[src/rtl/link_transmitter.sv]
// Upstream end of a router-to-router link. Flits are accepted through valid/ready and written
// into the downstream buffer. Credits track free downstream slots, and the head/tail framing is checked.
module link_transmitter #(
    parameter int  BUFFER_SIZE = 8,
    parameter int  FLIT_SIZE   = 8,
    localparam int CNT_W       = $clog2(BUFFER_SIZE + 1)
) (
    input  logic                 clk,
    input  logic                 rst,
    input  logic [FLIT_SIZE-1:0] data_i,
    input  logic                 valid_i,
    input  logic                 head_i,
    input  logic                 tail_i,
    output logic                 ready_o,
    output logic [FLIT_SIZE-1:0] data_o,
    output logic                 write_o,
    input  logic                 credit_i,
    output logic [CNT_W-1:0]     credits_o,
    output logic                 packet_active_o,
    output logic [1:0]           error_o
);

    typedef enum logic {
        IDLE   = 1'b0,
        PACKET = 1'b1
    } state_t;

    localparam logic [CNT_W-1:0] FULL = CNT_W'(BUFFER_SIZE);
    localparam logic [CNT_W-1:0] ONE  = CNT_W'(1);

    state_t               state_reg;
    logic [CNT_W-1:0]     credits_reg;
    logic [CNT_W-1:0]     credits_next;
    logic [FLIT_SIZE-1:0] data_reg;
    logic                 write_reg;
    logic [1:0]           error_reg;
    logic                 accept;
    logic                 overflow;
    logic                 framing_err;

    // ready comes from the registered count only. A credit that returns this cycle can raise it next cycle at the earliest.
    assign ready_o = (credits_reg != '0);
    assign accept  = valid_i & ready_o;

    always_comb begin
        credits_next = credits_reg;
        overflow     = 1'b0;
        if (accept && !credit_i) begin
            credits_next = credits_reg - ONE;
        end else if (!accept && credit_i) begin
            if (credits_reg == FULL) begin
                overflow = 1'b1;
            end else begin
                credits_next = credits_reg + ONE;
            end
        end
    end

    always_comb begin
        framing_err = 1'b0;
        if (accept) begin
            if (state_reg == IDLE) begin
                framing_err = ~head_i;
            end else begin
                framing_err = head_i;
            end
        end
    end

    always_ff @(posedge clk or posedge rst) begin
        if (rst) begin
            state_reg   <= IDLE;
            credits_reg <= FULL;
            data_reg    <= '0;
            write_reg   <= 1'b0;
            error_reg   <= 2'b00;
        end else begin
            credits_reg <= credits_next;
            write_reg   <= accept;
            if (accept) begin
                data_reg <= data_i;
            end
            error_reg <= error_reg | {framing_err, overflow};
            // A misframed flit is still forwarded, but it leaves the state unchanged.
            if (accept && !framing_err) begin
                case (state_reg)
                    IDLE:    if (!tail_i) state_reg <= PACKET;
                    PACKET:  if (tail_i)  state_reg <= IDLE;
                    default: state_reg <= IDLE;
                endcase
            end
        end
    end

    assign data_o          = data_reg;
    assign write_o         = write_reg;
    assign credits_o       = credits_reg;
    assign packet_active_o = (state_reg == PACKET);
    assign error_o         = error_reg;

endmodule

[config.mk]
export PLATFORM = asap7
export DESIGN_NAME = link_transmitter
export DESIGN_NICKNAME = d
export VERILOG_FILES = /design/src/rtl/link_transmitter.sv
export SDC_FILE = /design/constraint.sdc
export NUM_CORES = 1
export LEC_CHECK = 0
export ABC_AREA = 0
export BUFFER_PORTS_ARGS = -buffer_cell BUFx2_ASAP7_75t_R
export CORE_MARGIN = 1
export CORE_UTILIZATION = 46
export CORNER = BC
export DETAILED_ROUTE_END_ITERATION = 10
export PLACE_DENSITY = 0.76
export SKIP_CTS_REPAIR_TIMING = 1
export SYNTH_ARGS = -nofsm -noshare
export SYNTH_HDL_FRONTEND = slang
export SYNTH_SLANG_ARGS = --single-unit
[constraint.sdc]
# times in ps, capacitances in fF
create_clock -name clk -period 220 [get_ports clk]
set_input_delay 11 -clock clk [delete_from_list [all_inputs] [get_ports clk]]
set_output_delay 11 -clock clk [all_outputs]
set_load 2 [all_outputs]
==> flow_metrics.py, run 1 <==
metrics = {
    "timing": {
        "slew_headroom": 0.698,
        "fmax_mhz": 4970,
        "fin_ws_ps": 18.7,
        "finalCritPeriodShare": 0.915,
        "hold_violations": 0,
        "slew_viol_final": 0,
        "setup_violations": 0,
        "worst-slew-pin-transition_ps": 96.6,
        "fin_skew_ps": 3.20,
        "fin_crit_ps": 201,
        "rsz0062_at_grt": "no",
        "whs_ps": 4.03,
    },
    "power": {
        "ir_drop_mv": 12.4,
        "cellPowerDensity_mw_per_mm2": 30700,
        "leakagePower_nw": 9.04,
    },
    "worst_hold_path": {
        "holdPathEnd": "data_o[4]$_DFFE_PP0P_",
        "min_path_type": "in2reg",
        "worst_hold_startpoint": "data_i[4]",
        "whs_path_depth": 3,
    },
    "critical_path": {
        "crit_arrival_ps": 230,
        "crit_start": "credits_o[1]$_DFFE_PP0P_",
        "crit_required_ps": 248,
        "reg2reg_from": "credits_o[1]$_DFFE_PP0P_",
        "critPathMaxFanout": 3,
        "worstSetupPathType": "reg2reg",
        "end_kind": "flip-flop",
        "r2r_end": "credits_o[2]$_DFFE_PP0P_",
        "r2r_setup_slack_ps": 19,
        "critPathLaunchType": "flip-flop",
        "rr_worst_depth": 8,
    },
    "drt": {
        "vias": 979,
        "via_per_inst": 5.24,
        "drt_iter0_markers": 28,
        "dr.pass1.iters": 2,
        "wl_per_cell_um": 1.36,
        "drt.antenna.violating_nets": 0,
        "drcViolationCount": 0,
        "routed_wl_um": 255,
    },
    "global_routing": {
        "grt_max_degree": 17,
        "grt_usage": 0.0639,
        "grt_first_pass_wirelength_um": 420,
        "grt_pass1_vias": 1009,
        "grt.overflow.total": 0,
    },
    "final_layout": {
        "drive_gt1_frac": 0.436,
        "area_growth_pct": 34.5,
        "final_area_um2": 17.6,
        "nets": 165,
        "antennaDiodeCount": 0,
    },
    "floorplan": {
        "die_area_um2": 53.8,
        "start_util": 0.482,
        "ios": 31,
        "die_x_um": 7.33,
        "die_h_um": 7.33,
        "core_um2": 27.1,
        "row_count": 19,
    },
    "clock_tree": {
        "cts_tree": "done",
        "cts-root-buf": "BUFx2",
        "clock-sinks": 16,
        "numCtsBuffers": 3,
        "clk_latency_ps": 33,
        "htreeDepth": 1,
        "clk_pin_slew_ps": 21,
        "clk_path_buf_depth": 2,
    },
    "synthesis": {
        "syn_area_um2": 13.1,
        "ys.warnings.count": 1,
        "synth.area.top_cells": "DFFASRHQNx1 46%, OA21x2 8.6%, OR3x1 7.4%",
        "ys_ff_latch": 16,
        "ys_seq_area_frac": 0.464,
        "synth_top_area_frac": 0.464,
        "synth_cells": 96,
        "synth.avg_cell_area_um2": 0.136,
        "ys_types": 24,
        "synth.largest_area_cell": "DFFASRHQNx1",
    },
    "outcome": {
        "status": "finished clean",
    },
    "placement": {
        "dpl-instance-area_um2": 17.0,
        "port_buffers": 30,
        "dp_slack_ps": 23.9,
        "dpl.hpwl_um": 203,
        "gp_congestion": 0.461,
    },
    "flow_run": {
        "cap_violations": 0,
    },
}
==> flip-flops by register name, indices dropped and copies added, names as in the netlist <==
signal	count
data_o	8
credits_o	4
write_o	1
packet_active_o	1
error_o	2
==> per-layer routing <==
layer | global-route usage | share of wire | wire (µm) | vias to the layer above
M1 | - | - | - | 390
M7 | 0 | 0 | 0 | -
M5 | 0.0288 | 0.051 | 13 | 0
M6 | 0 | 0 | 0 | 0
M4 | 0.0258 | 0.10 | 26 | 16
M3 | 0.135 | 0.51 | 131 | 52
M2 | 0.123 | 0.33 | 84 | 521
==> worst max-delay path: stages (launching register included) <==
cell and delay (ps):
DFFASRHQNx1 45, AND4x1 32, NOR2x2 11, AND2x4 15, FAx1 22, INVx1 13
OR3x1 21, AO32x1 21, OR2x2 16
==> synth_stat cells (all sizes together) <==
master / number
NAND3: 1
DFFASRHQN: 16
OR4: 1
AND4: 3
AND2: 2
FA: 1
NAND2: 4
AO22: 1
OA21: 11
INV: 22
XOR2: 2
AND3: 4
OR3: 11
TIEHI: 1
XNOR2: 1
OR2: 2
AO32: 1
OAI21: 1
AO21: 3
NOR2: 2
BUF: 6
==> stage by stage <==
step | setup TNS [ps] | cells | utilization | power (mW)
6_report | 0 | 187 | 0.648 | 0.539
4_1_cts | 0 | 184 | 0.640 | 0.539
3_3_place_gp | 0 | 180 | 0.625 | 0.465
3_5_place_dp | 0 | 180 | 0.625 | 0.468
2_1_floorplan | -21.5 | 111 | - | 0.398
5_1_grt | 0 | 187 | 0.648 | 0.559
==> cell families after synthesis <==
group,Yosys count,share of synthesized area
buffers and inverters,28,0.130
AOI/OAI and AO/OA,17,0.135
xor gates and xnor gates,3,0.0368
DFF,16,0.464
adders and majority gates,1,0.0156
other,1,0.00334
and+or+nand+nor,30,0.215
==> how the worst max path moves through the flow <==
stage                                           to  slack, ps  depth (start not counted)
after floorplan           credits_o[2]$_DFFE_PP0P_        -17                         10
after global placement    credits_o[2]$_DFFE_PP0P_         30                          8
after detailed placement  credits_o[2]$_DFFE_PP0P_         24                          8
after CTS                 credits_o[2]$_DFFE_PP0P_         20                          8
after global routing      credits_o[2]$_DFFE_PP0P_         13                          8
final                     credits_o[2]$_DFFE_PP0P_         19                          8
==> final cells by class <==
class,count,area (µm²)
Inverter,22,0.977
Multi-Input combinational cell,51,5.32
Tap cell,38,1.11
Tie cell,16,0.700
Timing Repair Buffer,40,3.02
Clock buffer,4,0.394
Sequential cell,16,6.07
Fill cell,148,9.56
==> power breakdown <==
part | internal (mW) | switching [mW] | total (mW)
combinational | 0.146 | 0.150 | 0.296
sequential | 0.155 | 0.0147 | 0.170
clock | 0.0388 | 0.0339 | 0.0727
total | 0.340 | 0.199 | 0.539
==> layout by cell type (no fill, tap or decap), types with 2 or more instances in the layout <==
master / netlist / layout
OR3x1: 11 / 11
BUFx2: 2 / 36
NAND2x1: 4 / 4
AND4x1: 3 / 3
OR2x2: 2 / 2
OA21x2: 11 / 11
AND3x1: 4 / 4
XOR2x2: 2 / 2
BUFx3: 0 / 7
TIEHIx1: 1 / 16
DFFASRHQNx1: 16 / 16
AO21x1: 3 / 3
INVx1: 21 / 21
Note: power is estimated with default switching activity, not from simulation.
==> run 2: changes to the inputs <==
Settings changed: BUFFER_PORTS_ARGS -buffer_cell BUFx2_ASAP7_75t_R to -buffer_cell BUFx4_ASAP7_75t_R, SKIP_LAST_GASP set to 1.
==> run 2 against run 1 <==
  * Setup slack worse by 0.75 ps
  * Cell count decreased by 0.53%
  * Sequential power hardly changed
  * Maximum frequency down 0.37%
  * Core utilization grew 3.0 points
  * Global-route usage rose by 0.13 points
  * Register-to-register slack barely moved
  * Combinational power increased by 10%
  * Sequential share of layout area decreased by 1.5 points
  * Via count increased by 3.8%
  * Cell area up 4.6%
  * Critical path type unchanged
  * Highest routed layer unchanged
==> flow_metrics.py, run 2 (synthesized netlist as in run 1, its figures left out) <==
metrics = {
    "placement": {
        "port_buffers": 30,
        "dpl.hpwl_um": 210,
        "gp_congestion": 0.470,
        "dp_cells": 180,
    },
    "timing": {
        "finalCritPeriodShare": 0.918,
        "setup_tns_ps": 0,
        "setup_violations": 0,
        "fin_skew_ps": 2.74,
        "slew_headroom": 0.692,
        "slew_viol_final": 0,
        "rsz0062_at_grt": "no",
        "fmax_mhz": 4950,
        "fin_crit_ps": 202,
        "hold_violations": 0,
        "worst-slew-pin-transition_ps": 98.6,
    },
    "final_layout": {
        "antennaDiodeCount": 0,
        "drive_gt1_frac": 0.432,
        "final_common_cell": "BUFx4",
        "area_growth_pct": 40.6,
        "fin_cells": 186,
        "largest_register_ffs": 8,
        "nets": 164,
        "final_cell_mix": "30 x BUFx4, 21 x INVx1, 16 x DFFASRHQNx1, 16 x TIEHIx1",
        "fin_util": 0.677,
    },
    "drt": {
        "vias": 1016,
        "routed_wl_um": 264,
        "drcViolationCount": 0,
        "via_per_inst": 5.46,
        "dr.pass1.iters": 2,
        "wl_per_cell_um": 1.42,
        "drt.antenna.violating_nets": 0,
        "drt_iter0_markers": 17,
    },
    "critical_path": {
        "end_kind": "flip-flop",
        "worstSetupPathType": "reg2reg",
        "crit_arrival_ps": 231,
        "critPathLaunchType": "flip-flop",
        "crit_required_ps": 249,
        "critPathMaxFanout": 3,
    },
    "power": {
        "cellPowerDensity_mw_per_mm2": 30900,
        "ir_drop_mv": 13.1,
        "leakagePower_nw": 10.2,
    },
    "global_routing": {
        "grt.overflow.total": 0,
        "grt_usage": 0.0652,
        "grt_first_pass_wirelength_um": 430,
        "grt_max_degree": 17,
        "grt_pass1_vias": 994,
    },
    "clock_tree": {
        "clk_path_buf_depth": 2,
        "clock-sinks": 16,
        "clk_pin_slew_ps": 20,
        "cts_tree": "done",
        "numCtsBuffers": 3,
        "htreeDepth": 1,
        "clk_latency_ps": 32,
        "cts-root-buf": "BUFx2",
    },
    "floorplan": {
        "die_h_um": 7.33,
        "ios": 31,
        "die_area_um2": 53.8,
        "start_util": 0.482,
        "row_count": 19,
        "die_x_um": 7.33,
        "core_um2": 27.1,
    },
    "worst_hold_path": {
        "min_path_type": "in2async",
    },
    "outcome": {
        "status": "finished clean",
    },
    "flow_run": {
        "cap_violations": 0,
    },
}
-- run 2: cell types whose count changed in the layout (fill, tap and decap cells not counted), sizes merged --
| cell | delta |
|---|---|
| BUF | -1 |
-- run 2: cell type report --
cell class | count | area (µm²)
clock buffer | 4 | 0.394
fill | 158 | 8.76
inverter | 22 | 0.977
multi-input combinational | 51 | 5.32
sequential | 16 | 6.07
tap | 38 | 1.11
tie | 16 | 0.700
timing repair buffer | 39 | 3.82
-- run 2: path summary, 6_finish.rpt --
kind                                           from                  endpoint  slack (ps)  cells past startpoint
max reg2reg                credits_o[1]$_DFFE_PP0P_  credits_o[2]$_DFFE_PP0P_          18                      8
max in group asynchronous                       rst  credits_o[3]$_DFFE_PP1P_         174                      2
min                                             rst     data_o[1]$_DFFE_PP0P_           4                      2
min in group clk                          data_i[3]     data_o[3]$_DFFE_PP0P_          10                      3
max                        credits_o[1]$_DFFE_PP0P_  credits_o[2]$_DFFE_PP0P_          18                      8
min reg2reg                    error_o[0]$_DFF_PP0_      error_o[0]$_DFF_PP0_          47                      2
-- run 2: metal layers --
metal	GRT usage	vias to the layer above	routed length (µm)
M1	-	389	-
M4	0.0225	15	32
M2	0.127	550	83
M3	0.133	62	132
M6	0	0	0
M7	0	-	0
M5	0.0379	0	15
-- run 2: critical path: stages, from the launching register on --
cell,delay [ps]
DFFASRHQNx1,45
AND4x1,32
NOR2x2,10
AND2x4,15
FAx1,22
INVx1,14
OR3x1,22
AO32x1,22
OR2x2,16
-- run 2: power breakdown --
group	switching, mW	internal, mW	total [mW]
registers	0.0144	0.155	0.170
clock network	0.0332	0.0388	0.0720
logic	0.152	0.175	0.326
total	0.199	0.369	0.568
-- run 2: through the flow --
step / area, µm² / worst slack [ps] / total power, mW / hold slack, ps
2_1_floorplan: 13.8 / -16.5 / 0.398 / 14.4
3_3_place_gp: 17.8 / 29.7 / 0.494 / 33.2
3_5_place_dp: 17.8 / 22.1 / 0.498 / 33.3
4_1_cts: 18.2 / 19.0 / 0.569 / -4.26
5_1_grt: 18.4 / 13.9 / 0.588 / 5.35
6_report: 18.4 / 18.0 / 0.568 / 3.53
==> run 3: changes to the inputs <==
==> constraint.sdc (replaced) <==
# times in ps, capacitances in fF
create_clock -name clk -period 220 [get_ports clk]
set_input_delay 44 -clock clk [delete_from_list [all_inputs] [get_ports clk]]
set_output_delay 44 -clock clk [all_outputs]
set_load 2 [all_outputs]
==> run 3 against run 2 <==
  * Routed wire length is 3.4% lower
  * Clock skew down 0.54 ps
  * Core utilization fell by 1.2 points
  * Register-to-register slack improved by 3 ps
  * Largest cell class unchanged
==> flow_metrics.py, run 3 (synthesized netlist as in run 1, its figures left out) <==
metrics = {
    "outcome": {
        "status": "finished clean",
    },
    "power": {
        "cellPowerDensity_mw_per_mm2": 30000,
        "pwr-share-comb": 0.595,
        "power.total_mw": 0.543,
        "ir_drop_mv": 12.0,
        "power_frac_seq": 0.313,
        "clockPowerShare": 0.092,
        "p_sw_frac": 0.361,
        "p_int_mw": 0.347,
        "leakagePower_nw": 9.89,
        "power_switching_mw": 0.196,
    },
    "timing": {
        "finalCritPeriodShare": 0.934,
        "slew_headroom": 0.695,
        "slew_viol_final": 0,
        "fin_skew_ps": 2.20,
        "hold_violations": 0,
        "fin_crit_ps": 206,
        "setup_violations": 0,
        "fmax_mhz": 4860,
        "rsz0062_at_grt": "no",
        "worst-slew-pin-transition_ps": 97.5,
    },
    "clock_tree": {
        "cts_tree": "done",
        "htreeDepth": 1,
        "clock-sinks": 16,
        "cts-root-buf": "BUFx2",
        "numCtsBuffers": 3,
        "clk_pin_slew_ps": 19,
        "clk_path_buf_depth": 2,
        "clk_latency_ps": 31,
    },
    "drt": {
        "via_per_inst": 5.40,
        "drcViolationCount": 0,
        "dr.pass1.iters": 3,
        "routed_wl_um": 255,
        "drt_iter0_markers": 14,
        "wl_per_cell_um": 1.39,
        "drt.antenna.violating_nets": 0,
        "vias": 989,
    },
    "floorplan": {
        "die_area_um2": 53.8,
        "die_x_um": 7.33,
        "row_count": 19,
        "ios": 31,
        "core_um2": 27.1,
        "start_util": 0.482,
        "die_h_um": 7.33,
    },
    "global_routing": {
        "grt_first_pass_wirelength_um": 429,
        "grt.overflow.total": 0,
        "grt_usage": 0.0642,
        "grt_max_degree": 17,
        "grt_pass1_vias": 1018,
    },
    "critical_path": {
        "critPathLaunchType": "flip-flop",
        "rr_worst_depth": 8,
        "r2r_end": "credits_o[2]$_DFFE_PP0P_",
        "crit_required_ps": 176,
        "critPathMaxFanout": 10,
        "crit_arrival_ps": 162,
        "worstSetupPathType": "reg2out",
        "end_kind": "output port",
        "r2r_setup_slack_ps": 21,
        "reg2reg_from": "credits_o[0]$_DFFE_PP0P_",
    },
    "placement": {
        "port_buffers": 30,
        "gp_congestion": 0.472,
        "dpl.hpwl_um": 209,
    },
    "final_layout": {
        "drive_gt1_frac": 0.421,
        "area_growth_pct": 38.1,
        "fill_cells": 161,
        "antennaDiodeCount": 0,
        "seqCellArea_um2": 6.07,
        "final_cell_mix": "30 x BUFx4, 21 x INVx1, 16 x DFFASRHQNx1, 16 x TIEHIx1",
        "largest_register_ffs": 8,
        "multi_input_area_um2": 5.32,
        "fin_util": 0.665,
        "final_common_cell": "BUFx4",
        "nets": 162,
    },
    "worst_hold_path": {
        "whs_path_depth": 2,
        "worst_hold_startpoint": "head_i",
        "min_path_type": "in2reg",
        "holdPathEnd": "packet_active_o$_DFFE_PP0P_",
    },
    "flow_run": {
        "cap_violations": 0,
    },
}
## run 3: metal layers
metal	routed length (µm)	track usage	up-vias
M7	0	0	-
M6	0	0	0
M5	17	0.0362	0
M4	27	0.0209	15
M3	125	0.135	61
M2	86	0.123	530
M1	-	-	383
## run 3: power groups by stage
stage                     clock (mW)  combinational (mW)  sequential (mW)
final                         0.0499               0.323            0.170
after global routing          0.0530               0.336            0.172
after CTS                     0.0500               0.325            0.170
after detailed placement           0               0.323            0.174
after global placement             0               0.320            0.173
after floorplan                    0               0.218            0.180
## run 3: critical path, stage by stage (launching register included)
cell and delay (ps):
DFFASRHQNx1 45, AND4x1 31, BUFx3 23, INVx1 10, BUFx4 20
## run 3: final cells by class
type	count	share of cell area
Tie cell	16	0.0387
Inverter	22	0.0541
Multi-Input combinational cell	51	0.295
Sequential cell	16	0.336
Timing Repair Buffer	37	0.203
Tap cell	38	0.0613
Clock buffer	3	0.0121
## run 3: stage by stage
stage | instance area (µm²) | std cells | hold slack, ps | setup slack [ps] | setup TNS [ps]
floorplan | 13.8 | 111 | 47.4 | -16.5 | -21.5
global placement | 17.8 | 180 | 46.1 | 21.7 | 0
detailed placement | 17.8 | 180 | 46.4 | 14.6 | 0
CTS | 18.1 | 183 | 31.0 | 14.4 | 0
global route | 18.1 | 183 | 30.2 | 8.91 | 0
finish | 18.1 | 183 | 31.1 | 14.4 | 0
## run 3: worst max path at each step
stage                     depth (start not counted)                     start                  endpoint
after detailed placement                          9                   valid_i  credits_o[2]$_DFFE_PP0P_
after global routing                              4  credits_o[3]$_DFFE_PP1P_                   ready_o
final                                             4  credits_o[3]$_DFFE_PP1P_                   ready_o
after floorplan                                  10  credits_o[3]$_DFFE_PP1P_  credits_o[2]$_DFFE_PP0P_
after global placement                            9                   valid_i  credits_o[2]$_DFFE_PP0P_
after CTS                                         4  credits_o[2]$_DFFE_PP0P_                   ready_o
